## config.mk

```make
export PLATFORM = ihp-sg13g2
export DESIGN_NAME = univ_shifter_n
export DESIGN_NICKNAME = d
export VERILOG_FILES = /design/src/rtl/univ_shifter_n.sv
export SDC_FILE = /design/constraint.sdc
export NUM_CORES = 1
export LEC_CHECK = 0
export BUFFER_PORTS_ARGS = -buffer_cell sg13g2_buf_2
export CORE_MARGIN = 20
export CORE_UTILIZATION = 49
export DETAILED_ROUTE_END_ITERATION = 6
export GPL_ROUTABILITY_DRIVEN = 1
export PLACE_DENSITY = 0.82
export REMOVE_ABC_BUFFERS = 1
export SYNTH_ARGS = -nofsm -noshare
export SYNTH_HDL_FRONTEND = slang
export SYNTH_SLANG_ARGS = --single-unit
```

## constraint.sdc

```tcl
create_clock -name clk1 -period 1.16 [get_ports clk1]
set_clock_uncertainty 0.2 [all_clocks]
set_input_delay 0.174 -clock clk1 [delete_from_list [all_inputs] [get_ports clk1]]
set_output_delay 0.174 -clock clk1 [all_outputs]
set_load 0.05 [all_outputs]
```

## src/rtl/univ_shifter_n.sv

```systemverilog
// Universal shift register: logical/rotate/arithmetic shift, parallel load,
// serial-out bit, and a counter-sequenced burst shift with BUSY/DONE handshake.
//
// Ports:
//   clk1   - clock, all state changes on the rising edge
//   Reset  - asynchronous active-low reset
//   IN     - serial fill bit for logical shifts
//   MODE   - 0 = shift right (toward Q[0]), 1 = shift left (toward Q[WIDTH-1])
//   OP     - 00 logical, 01 rotate, 10 arithmetic, 11 parallel load
//   EN     - single-step strobe, acts only when idle
//   D      - parallel load data
//   START  - burst request (priority over EN), shifts CNT positions
//   CNT    - burst length
//   Q      - register contents
//   SOUT   - last bit shifted/rotated out
//   BUSY   - burst shifting in progress
//   DONE   - one-cycle pulse when a burst completes
module univ_shifter_n #(
    parameter int WIDTH = 8,
    parameter int CNT_W = 4
) (
    input  logic             clk1,
    input  logic             Reset,
    input  logic             IN,
    input  logic             MODE,
    input  logic [1:0]       OP,
    input  logic             EN,
    input  logic [WIDTH-1:0] D,
    input  logic             START,
    input  logic [CNT_W-1:0] CNT,
    output logic [WIDTH-1:0] Q,
    output logic             SOUT,
    output logic             BUSY,
    output logic             DONE
);

    localparam logic [1:0] OP_LSH = 2'b00;
    localparam logic [1:0] OP_ROT = 2'b01;
    localparam logic [1:0] OP_ASH = 2'b10;
    localparam logic [1:0] OP_LD  = 2'b11;

    typedef enum logic [1:0] {
        IDLE = 2'b00,
        RUN  = 2'b01,
        FIN  = 2'b10
    } state_t;

    state_t             state;
    state_t             state_nxt;
    logic [CNT_W-1:0]   rem;
    logic [CNT_W-1:0]   rem_nxt;
    logic [1:0]         lop;
    logic [1:0]         lop_nxt;
    logic               lmode;
    logic               lmode_nxt;
    logic [WIDTH-1:0]   q;
    logic [WIDTH-1:0]   q_nxt;
    logic               sout;
    logic               sout_nxt;

    // Shared shifter: single steps use the live OP/MODE, a burst uses the
    // copy latched on the START edge so mid-burst changes have no effect.
    logic [1:0]         sh_op;
    logic               sh_mode;
    logic               fill;
    logic [WIDTH-1:0]   sh_q;
    logic               sh_out;

    always_comb begin
        sh_op   = (state == IDLE) ? OP   : lop;
        sh_mode = (state == IDLE) ? MODE : lmode;
    end

    always_comb begin
        fill = IN;
        unique case (1'b1)
            (sh_op == OP_ROT):
                fill = sh_mode ? q[WIDTH-1] : q[0];
            (sh_op == OP_ASH) && !sh_mode:
                fill = q[WIDTH-1];
            (sh_op == OP_ASH) && sh_mode:
                fill = 1'b0;
            default:
                fill = IN;
        endcase
    end

    always_comb begin
        if (sh_mode) begin
            sh_q   = {q[WIDTH-2:0], fill};
            sh_out = q[WIDTH-1];
        end else begin
            sh_q   = {fill, q[WIDTH-1:1]};
            sh_out = q[0];
        end
    end

    always_comb begin
        state_nxt = state;
        rem_nxt   = rem;
        lop_nxt   = lop;
        lmode_nxt = lmode;
        q_nxt     = q;
        sout_nxt  = sout;
        unique case (state)
            IDLE: begin
                if (START) begin
                    // The START edge only arms the burst; shifting begins
                    // on the following edge.
                    lop_nxt   = OP;
                    lmode_nxt = MODE;
                    rem_nxt   = CNT;
                    if ((CNT == '0) || (OP == OP_LD)) begin
                        state_nxt = FIN;
                    end else begin
                        state_nxt = RUN;
                    end
                end else if (EN) begin
                    if (OP == OP_LD) begin
                        q_nxt = D;
                    end else begin
                        q_nxt    = sh_q;
                        sout_nxt = sh_out;
                    end
                end
            end
            RUN: begin
                q_nxt    = sh_q;
                sout_nxt = sh_out;
                rem_nxt  = rem - 1'b1;
                if (rem == CNT_W'(1)) begin
                    state_nxt = FIN;
                end
            end
            FIN: begin
                state_nxt = IDLE;
            end
            default: begin
                state_nxt = IDLE;
            end
        endcase
    end

    always_ff @(posedge clk1 or negedge Reset) begin
        if (!Reset) begin
            state <= IDLE;
            rem   <= '0;
            lop   <= OP_LSH;
            lmode <= 1'b0;
            q     <= '0;
            sout  <= 1'b0;
        end else begin
            state <= state_nxt;
            rem   <= rem_nxt;
            lop   <= lop_nxt;
            lmode <= lmode_nxt;
            q     <= q_nxt;
            sout  <= sout_nxt;
        end
    end

    // BUSY/DONE decode the registered state only.
    assign Q    = q;
    assign SOUT = sout;
    assign BUSY = (state == RUN);
    assign DONE = (state == FIN);

endmodule

```

==> results of run 1 <==
-- what timing repair did --
action / 4_1_cts / 5_1_grt
gates resized for setup: 23 / 15
hold buffers: 8 / 1
endpoints found under the hold margin: 10 / 1
setup endpoints to repair: 14 / 17
setup buffers: 0 / 3
pin swaps: 4 / 5
-- stage by stage --
stage	TNS (ns)	hold WS, ns	utilization [%]	instances
6_report	-0.593	0.0521	75.4	206
5_1_grt	-1.02	0.0290	75.4	206
4_1_cts	-0.192	0.00521	71.7	202
3_5_place_dp	-0.319	0.0876	63.6	187
3_3_place_gp	-0.0294	0.0789	63.6	187
2_1_floorplan	-1.43	0.0648	-	134
-- flip-flops by register name, indices dropped and copies added (netlist names) --
register  cells
lmode         1
rem           4
SOUT          1
Q             8
state         2
lop           2
-- kinds of logic (layout without fill, tap and decap cells) --
| kind of cell | Yosys count | count (layout) | share of synthesized area [%] |
|---|---|---|---|
| AOI/OAI and AO/OA | 36 | 36 | 17.0 |
| buffers and inverters | 11 | 79 | 4.36 |
| muxes | 12 | 12 | 10.5 |
| xor gates and xnor gates | 1 | 1 | 0.698 |
| and+or+nand+nor | 60 | 60 | 25.1 |
| DFF | 18 | 18 | 42.4 |
-- worst max-delay path, delay by kind of cell (launching register included) --
kind / cells / cell delay [ns]
muxes: 1 / 0.22
DFF: 1 / 0.21
AOI/OAI and AO/OA: 2 / 0.21
and+or+nand+nor: 2 / 0.17
buffers and inverters: 1 / 0.10
-- power by group through the flow --
stage / clock, uW / combinational (uW) / sequential, uW
4_1_cts: 243 / 1900 / 1450
3_3_place_gp: 0 / 1610 / 1440
2_1_floorplan: 0 / 894 / 1660
6_report: 234 / 2120 / 1470
5_1_grt: 271 / 2270 / 1490
3_5_place_dp: 0 / 1670 / 1450
-- worst max path at each step --
stage | startpoint | endpoint | slack (ns)
final | state[0]$_DFFE_PN0P_ | Q[7]$_DFFE_PN0P_ | -0.10
after CTS | state[0]$_DFFE_PN0P_ | Q[7]$_DFFE_PN0P_ | -0.06
after detailed placement | state[1]$_DFFE_PN0P_ | Q[4]$_DFFE_PN0P_ | -0.07
after global routing | state[0]$_DFFE_PN0P_ | Q[7]$_DFFE_PN0P_ | -0.15
after floorplan | state[0]$_DFFE_PN0P_ | Q[6]$_DFFE_PN0P_ | -0.18
after global placement | state[0]$_DFFE_PN0P_ | Q[7]$_DFFE_PN0P_ | -0.02
-- layout make-up --
cell class	count	area [um2]
Inverter	7	45.4
Fill cell	165	965
Timing Repair Buffer	65	791
Clock buffer	5	45.4
Clock inverter	2	10.9
Multi-Input combinational cell	109	1180
Sequential cell	18	885
-- layer usage --
layer | share of wire, % | wire [um] | track usage [%]
Metal2 | 54 | 2880 | 18.5
Metal3 | 39 | 2070 | 8.80
Metal4 | 7.1 | 380 | 0
Metal5 | 0.56 | 30 | 0
-- cells in the mapped netlist (2+ instances only) --
| master | instances | share of area (%) |
|---|---|---|
| a21oi_1 | 10 | 4.4 |
| a221oi_1 | 2 | 1.4 |
| a22oi_1 | 7 | 3.6 |
| and2_1 | 3 | 1.3 |
| buf_4 | 3 | 2.1 |
| dfrbpq_1 | 18 | 42 |
| inv_1 | 7 | 1.8 |
| mux2_1 | 12 | 10 |
| nand2_1 | 17 | 5.9 |
| nand2b_1 | 3 | 1.3 |
| nand3_1 | 5 | 2.2 |
| nand3b_1 | 6 | 3.7 |
| nor2_1 | 12 | 4.2 |
| nor2_2 | 2 | 1.0 |
| nor2b_1 | 4 | 1.7 |
| nor3_1 | 4 | 1.7 |
| o21ai_1 | 16 | 7.0 |
| or2_1 | 2 | 0.87 |
==> flow_summary.toml, run 1 <==
[floorplan]
initial_utilization_pct = 53.1
taps = 0
die_area_mm2 = 0.0111
ios = 31
rows = 16
core_area_mm2 = 0.00392
die_w_um = 105
die_y_um = 105

[cts]
cts_root_buf = "buf_2"
cts_buffers = 5
clock_path_buffers = 2
htreeDepth = 2
cts_sinks = 18
clk_latency_ns = 0.19
clkTransAtPathRegs_ns = 0.07
cts_tree = "done"

[drt]
first_pass_iters = 4
final_antenna_net_count = 0
drc = 0
via_per_inst = 6.34
wl_per_cell_um = 26.0
num_vias = 1306
wirelength_um = 5360
drtIter0Drc = 122

[finish]
antenna_cells = 0
drive_gt1_share_pct = 32.0
final_cell_mix = "buf_2, dfrbpq_1, o21ai_1, buf_1, nand2_1"
final_area_mm2 = 0.00295
final_common_cell = "buf_2"
syn_to_final_growth_pct = 41.9
nets = 226

[setup_path]
slowest_delay_ns = 0.22
r2r_setup_slack_ns = -0.10
slowest_stage = "mux2_2"
reg2reg_from = "state[0]$_DFFE_PN0P_"
setup.worst_path.start_class = "flip-flop"
path_class = "flip-flop to flip-flop"
crit_fanout = 8
cp_cell_sequence = "or2_1 -> mux2_2 -> buf_8 -> nand3b_1 -> o21ai_1 -> a221oi_1"
cp-end-kind = "flip-flop"
timing.rr.end = "Q[7]$_DFFE_PN0P_"
crit_arrival_ns = 1.10
cp.required_ns = 1.00
r2r_cells = 6

[power_and_ir_drop]
clockPowerShare_pct = 6.1
p_sw_share_pct = 37.6
ir_worst_vdd_uv = 12600
powerDensity_mw_per_mm2 = 1290
p_total_uw = 3820
power_leakage_uw = 0.0878
pwr-share-seq_pct = 38.4
p_int_uw = 2390
switchingPower_uw = 1440
pwr-share-comb_pct = 55.5

[sta]
hold_viol = 0
rsz0062_at_grt = "yes"
setup_viol = 10
tightest_slew_ns = 0.224
drv_fanout = 0
period_share_pct = 109
period_minus_slack_ns = 1.26
slew_violations = 0
worst_slack_ns = -0.102
relSlewSlack_pct = 91.1
max_freq_mhz = 792

[placement]
hpwl_um = 3730
place_area_mm2 = 0.00249
gp_congestion = 0.515
post-place-ws_ns = -0.0664
io_buffer_count = 30

[yosys]
syn_area_per_cell_um2 = 15.1
syn_inst = 138
ys_seq_elements = 18
seq_area_frac_synth_pct = 42.4
synth.distinct_cells = 23
synth_area_mm2 = 0.00208
ys.flop_type = "dfrbpq_1"
yosys_warnings = 1

[hold_path]
whs_path_depth = 3
hold_end = "Q[4]$_DFFE_PN0P_"
worstHoldPathType = "input pin to flip-flop"
min_from = "D[4]"

[global_routing]
overflow = 0
track_usage_pct = 6.49
grt_pass1_wl_um = 7670
grt_antenna_before_repair = 0
grt_max_degree = 9
grt_pass1_vias = 1179

[run]
cap_violations = 0

[outcome]
violations = "setup timing"
outcome = "complete, but fails checks"
Note: power is estimated with default switching activity, not from simulation.
==> inputs of run 2 (changes only) <==
CELL_PAD_IN_SITES_DETAIL_PLACEMENT = 2   (was unset)
CELL_PAD_IN_SITES_GLOBAL_PLACEMENT = 2   (was unset)
CORE_UTILIZATION = 30   (was 49)
PLACE_DENSITY = 0.8   (was 0.82)
==> flow_summary.toml, run 2 (synthesized netlist as in run 1, its figures left out) <==
[floorplan]
initial_utilization_pct = 31.6
ios = 31
core_area_mm2 = 0.00659
rows = 21
taps = 0
die_y_um = 123
die_w_um = 123
die_area_mm2 = 0.0152

[global_routing]
overflow = 0
grt_antenna_before_repair = 0
grt_pass1_wl_um = 8850
grt_pass1_vias = 1308
grt_max_degree = 9
track_usage_pct = 5.22

[sta]
period_share_pct = 107
fin_setup_tns_ns = -0.429
tightest_slew_ns = 0.234
period_minus_slack_ns = 1.25
setup_viol = 11
drv_fanout = 0
worst_slack_ns = -0.0858
hold_viol = 0
max_freq_mhz = 803
slew_violations = 0
relSlewSlack_pct = 90.7
rsz0062_at_grt = "yes"

[outcome]
outcome = "complete, but fails checks"
violations = "setup timing"

[drt]
drc = 0
final_antenna_net_count = 0
via_per_inst = 5.90
drtIter0Drc = 61
wl_per_cell_um = 27.7
wirelength_um = 5900
num_vias = 1256
first_pass_iters = 4

[finish]
syn_to_final_growth_pct = 39.3
final_area_mm2 = 0.00290
final_util_pct = 44.0
drive_gt1_share_pct = 31.5
final_cell_mix = "buf_2, buf_1, dfrbpq_1, o21ai_1, mux2_1"
fill_cells = 447
nets = 233
largest_reg_flops = 8
final_common_cell = "buf_2"
antenna_cells = 0

[setup_path]
cp.required_ns = 1.03
reg2reg_from = "state[1]$_DFFE_PN0P_"
r2r_cells = 6
path_class = "flip-flop to flip-flop"
timing.rr.end = "SOUT$_DFFE_PN0P_"
critPathCapture = "SOUT$_DFFE_PN0P_"
crit_arrival_ns = 1.12
path_common_cell = "mux2_1"
setup.worst_path.start_class = "flip-flop"
cp_cell_sequence = "or2_1 -> mux2_1 -> buf_1 -> buf_1 -> mux2_1 -> mux2_1"
r2r_setup_slack_ns = -0.09
cp-end-kind = "flip-flop"
crit_start = "state[1]$_DFFE_PN0P_"
slowest_delay_ns = 0.19
slowest_stage = "dfrbpq_2"
crit_fanout = 2

[placement]
place_area_mm2 = 0.00253
hpwl_um = 4540
io_buffer_count = 30
gp_congestion = 0.533

[cts]
cts_sinks = 18
clkTransAtPathRegs_ns = 0.04
clk_latency_ns = 0.19
clock_path_buffers = 2
htreeDepth = 2
cts_buffers = 5
cts_tree = "done"
cts_root_buf = "buf_4"

[power_and_ir_drop]
powerDensity_mw_per_mm2 = 1320
p_total_uw = 3830
ir_worst_vdd_uv = 10600
power_leakage_uw = 0.244

[hold_path]
worstHoldPathType = "input pin to flip-flop"

[run]
cap_violations = 0
## run 2: changes by cell type in the layout (fill, tap and decap cells not counted), sizes merged
cell / change
dlygate4sd3: -4
buf: +11
## run 2: cell type report
| class | count | area, um2 | area share [%] |
|---|---|---|---|
| Clock buffer | 5 | 72.6 | 2.50 |
| Sequential cell | 18 | 885 | 30.5 |
| Multi-Input combinational cell | 109 | 1160 | 40.0 |
| Timing Repair Buffer | 72 | 731 | 25.2 |
| Inverter | 7 | 39.9 | 1.38 |
| Clock inverter | 2 | 10.9 | 0.375 |
## run 2: critical path: cells and delay by family, from the launching register on
| kind | cells | cell delay [ns] |
|---|---|---|
| DFF | 1 | 0.19 |
| and+or+nand+nor | 1 | 0.13 |
| muxes | 3 | 0.43 |
| buffers and inverters | 2 | 0.18 |
## run 2: how the worst min path moves through the flow
| stage | startpoint | endpoint | slack, ns | cells after the start |
|---|---|---|---|---|
| floorplan | rem[3]$_DFFE_PN0P_ | rem[3]$_DFFE_PN0P_ | 0.06 | 2 |
| global placement | rem[3]$_DFFE_PN0P_ | rem[3]$_DFFE_PN0P_ | 0.08 | 2 |
| detailed placement | rem[3]$_DFFE_PN0P_ | rem[3]$_DFFE_PN0P_ | 0.09 | 2 |
| CTS | CNT[3] | rem[3]$_DFFE_PN0P_ | 0.007 | 3 |
| global route | CNT[3] | rem[3]$_DFFE_PN0P_ | 0.002 | 3 |
| finish | CNT[3] | rem[3]$_DFFE_PN0P_ | 0.01 | 3 |
## run 2: metal layers
| layer | global-route usage, % | vias to the layer above | wire length (um) |
|---|---|---|---|
| Metal5 | 0 | - | 0 |
| Metal4 | 0 | 0 | 94 |
| Metal3 | 7.91 | 20 | 2470 |
| Metal2 | 13.7 | 580 | 3330 |
| Metal1 | - | 656 | - |
## run 2: through the flow
| step | std cells | hold WS, ns | setup slack (ns) |
|---|---|---|---|
| final | 213 | 0.0120 | -0.0858 |
| after global routing | 213 | 0.00238 | -0.129 |
| after CTS | 206 | 0.00689 | -0.0605 |
| after detailed placement | 191 | 0.0900 | -0.103 |
| after global placement | 191 | 0.0784 | -0.0409 |
| after floorplan | 134 | 0.0648 | -0.179 |
## run 2: power breakdown
part	switching (uW)	internal [uW]
registers	187	1270
logic	1110	951
clock network	147	163
total	1450	2390
## run 2: repair_timing
action,CTS,global route
setup buffers,3,7
pin swaps,4,10
hold buffers,5,0
endpoints found under the hold margin,6,0
resized for setup,13,16
setup endpoints to repair,12,13
==> inputs of run 3 (changes only) <==
CORE_MARGIN = 22   (was 20)
==> flow_summary.toml, run 3 (synthesized netlist as in run 1, its figures left out) <==
[outcome]
outcome = "complete, but fails checks"
violations = "setup timing"

[finish]
largest_reg_flops = 8
nets = 231
stdcell_count = 211
antenna_cells = 0
fill_cells = 451
final_util_pct = 44.7
syn_to_final_growth_pct = 41.7
final_cell_mix = "buf_2, buf_1, dfrbpq_1, o21ai_1, nand2_1"
final_common_cell = "buf_2"
drive_gt1_share_pct = 32.2
final_area_mm2 = 0.00295

[cts]
cts_tree = "done"
clock_path_buffers = 2
cts_sinks = 18
clkTransAtPathRegs_ns = 0.05
clk_latency_ns = 0.19
cts_buffers = 5
htreeDepth = 2
cts_root_buf = "buf_4"

[global_routing]
grt_pass1_vias = 1359
use_metal2_pct = 14.6
grt_antenna_before_repair = 0
grt_max_degree = 9
top_usage_layer = "Metal2"
overflow = 0
track_usage_pct = 5.42
grtUsagemetal4_pct = 0
grt_pass1_wl_um = 9590
grt_use_metal3_pct = 7.95

[floorplan]
die_area_mm2 = 0.0162
ios = 31
core_area_mm2 = 0.00659
die_y_um = 127
die_w_um = 127
initial_utilization_pct = 31.6
rows = 21
taps = 0

[sta]
slew_violations = 0
fin_setup_tns_ns = -0.572
relSlewSlack_pct = 90.2
period_minus_slack_ns = 1.25
rsz0062_at_grt = "yes"
drv_fanout = 0
worst_slack_ns = -0.0926
tightest_slew_ns = 0.245
hold_viol = 0
period_share_pct = 108
setup_viol = 13
max_freq_mhz = 798

[placement]
gp_congestion = 0.516
hpwl_um = 4690
place_inst = 191
io_buffer_count = 30
post-place-ws_ns = -0.0883
place_area_mm2 = 0.00253

[setup_path]
cp_cell_sequence = "or2_1 -> mux2_1 -> buf_8 -> mux2_1 -> nor2_2 -> o21ai_1"
path_class = "flip-flop to flip-flop"
cp_num_buf_inv = 1
setup.worst_path.start_class = "flip-flop"
path_common_cell = "mux2_1"
slowest_stage = "dfrbpq_2"
crit_fanout = 8
crit_arrival_ns = 1.11
critical_path.top_delay_family = "multiplexers"
slowest_delay_ns = 0.20
cp.required_ns = 1.02
cp-end-kind = "flip-flop"

[power_and_ir_drop]
switchingPower_uw = 1530
p_sw_share_pct = 38.2
powerDensity_mw_per_mm2 = 1360
p_int_uw = 2480
pwr-share-seq_pct = 36.6
pwr-share-comb_pct = 55.4
power_leakage_uw = 0.242
ir_worst_vdd_uv = 6050
clockPowerShare_pct = 8.0

[run]
cap_violations = 0

[drt]
wirelength_um = 6460
drtIter0Drc = 61
via_per_inst = 6.19
final_antenna_net_count = 0
num_vias = 1307
first_pass_iters = 4
wl_per_cell_um = 30.6
drc = 0

[hold_path]
worstHoldPathType = "input pin to flip-flop"
## run 3: changes by cell type in the layout (fill, tap and decap cells not counted), sizes merged
cell,before,now
buf,72,71
dlygate4sd3,5,4
## run 3: tightest hold or removal path, cell delays in order
cell and delay, ns:
buf_2 0.06, a22oi_1 0.07, o21ai_1 0.06
## run 3: path summary, 6_finish.rpt
| path | depth (start not counted) | to | slack (ns) | from |
|---|---|---|---|---|
| worst max-delay path | 6 | Q[6]$_DFFE_PN0P_ | -0.09 | state[0]$_DFFE_PN0P_ |
| worst min-delay path | 3 | rem[2]$_DFFE_PN0P_ | 0.01 | CNT[2] |
| worst max register to register | 6 | Q[6]$_DFFE_PN0P_ | -0.09 | state[0]$_DFFE_PN0P_ |
| worst min register to register | 2 | rem[3]$_DFFE_PN0P_ | 0.11 | rem[3]$_DFFE_PN0P_ |
| max in group asynchronous | 3 | rem[1]$_DFFE_PN0P_ | 0.10 | Reset |
| min in group asynchronous | 2 | Q[6]$_DFFE_PN0P_ | 0.33 | Reset |
## run 3: stage by stage
stage          hold WS (ns)  total power (uW)
4_1_cts            0.000536              3870
5_1_grt             0.00822              4210
2_1_floorplan        0.0648              2560
6_report             0.0117              4010
3_3_place_gp         0.0777              3120
3_5_place_dp         0.0963              3210
## run 3: power groups by stage
stage,Combinational (uW),Clock (uW),Sequential (uW)
floorplan,894,0,1660
global placement,1680,0,1450
detailed placement,1750,0,1460
CTS,2080,320,1460
global route,2360,348,1500
finish,2220,320,1470
## run 3: what timing repair did
| action | in CTS | in global routing |
|---|---|---|
| pin swaps | 4 | 9 |
| hold buffers | 4 | 0 |
| resized for setup | 27 | 9 |
| setup buffers | 8 | 2 |
| endpoints found under the setup margin | 13 | 14 |
| hold endpoints to repair | 5 | 0 |
## run 3: cell type report
class                      instances  area [um2]  area share (%)
inverter                           7        45.4            1.54
multi-input combinational        109        1160            39.4
timing repair buffer              70         773            26.2
clock buffer                       5        72.6            2.46
sequential                        18         885            30.0
clock inverter                     2        10.9           0.369
## run 3: per-layer routing
layer / wire length, um / vias up
Metal2: 3660 / 624
Metal5: 0 / -
Metal4: 150 / 0
Metal1: - / 652
Metal3: 2640 / 31
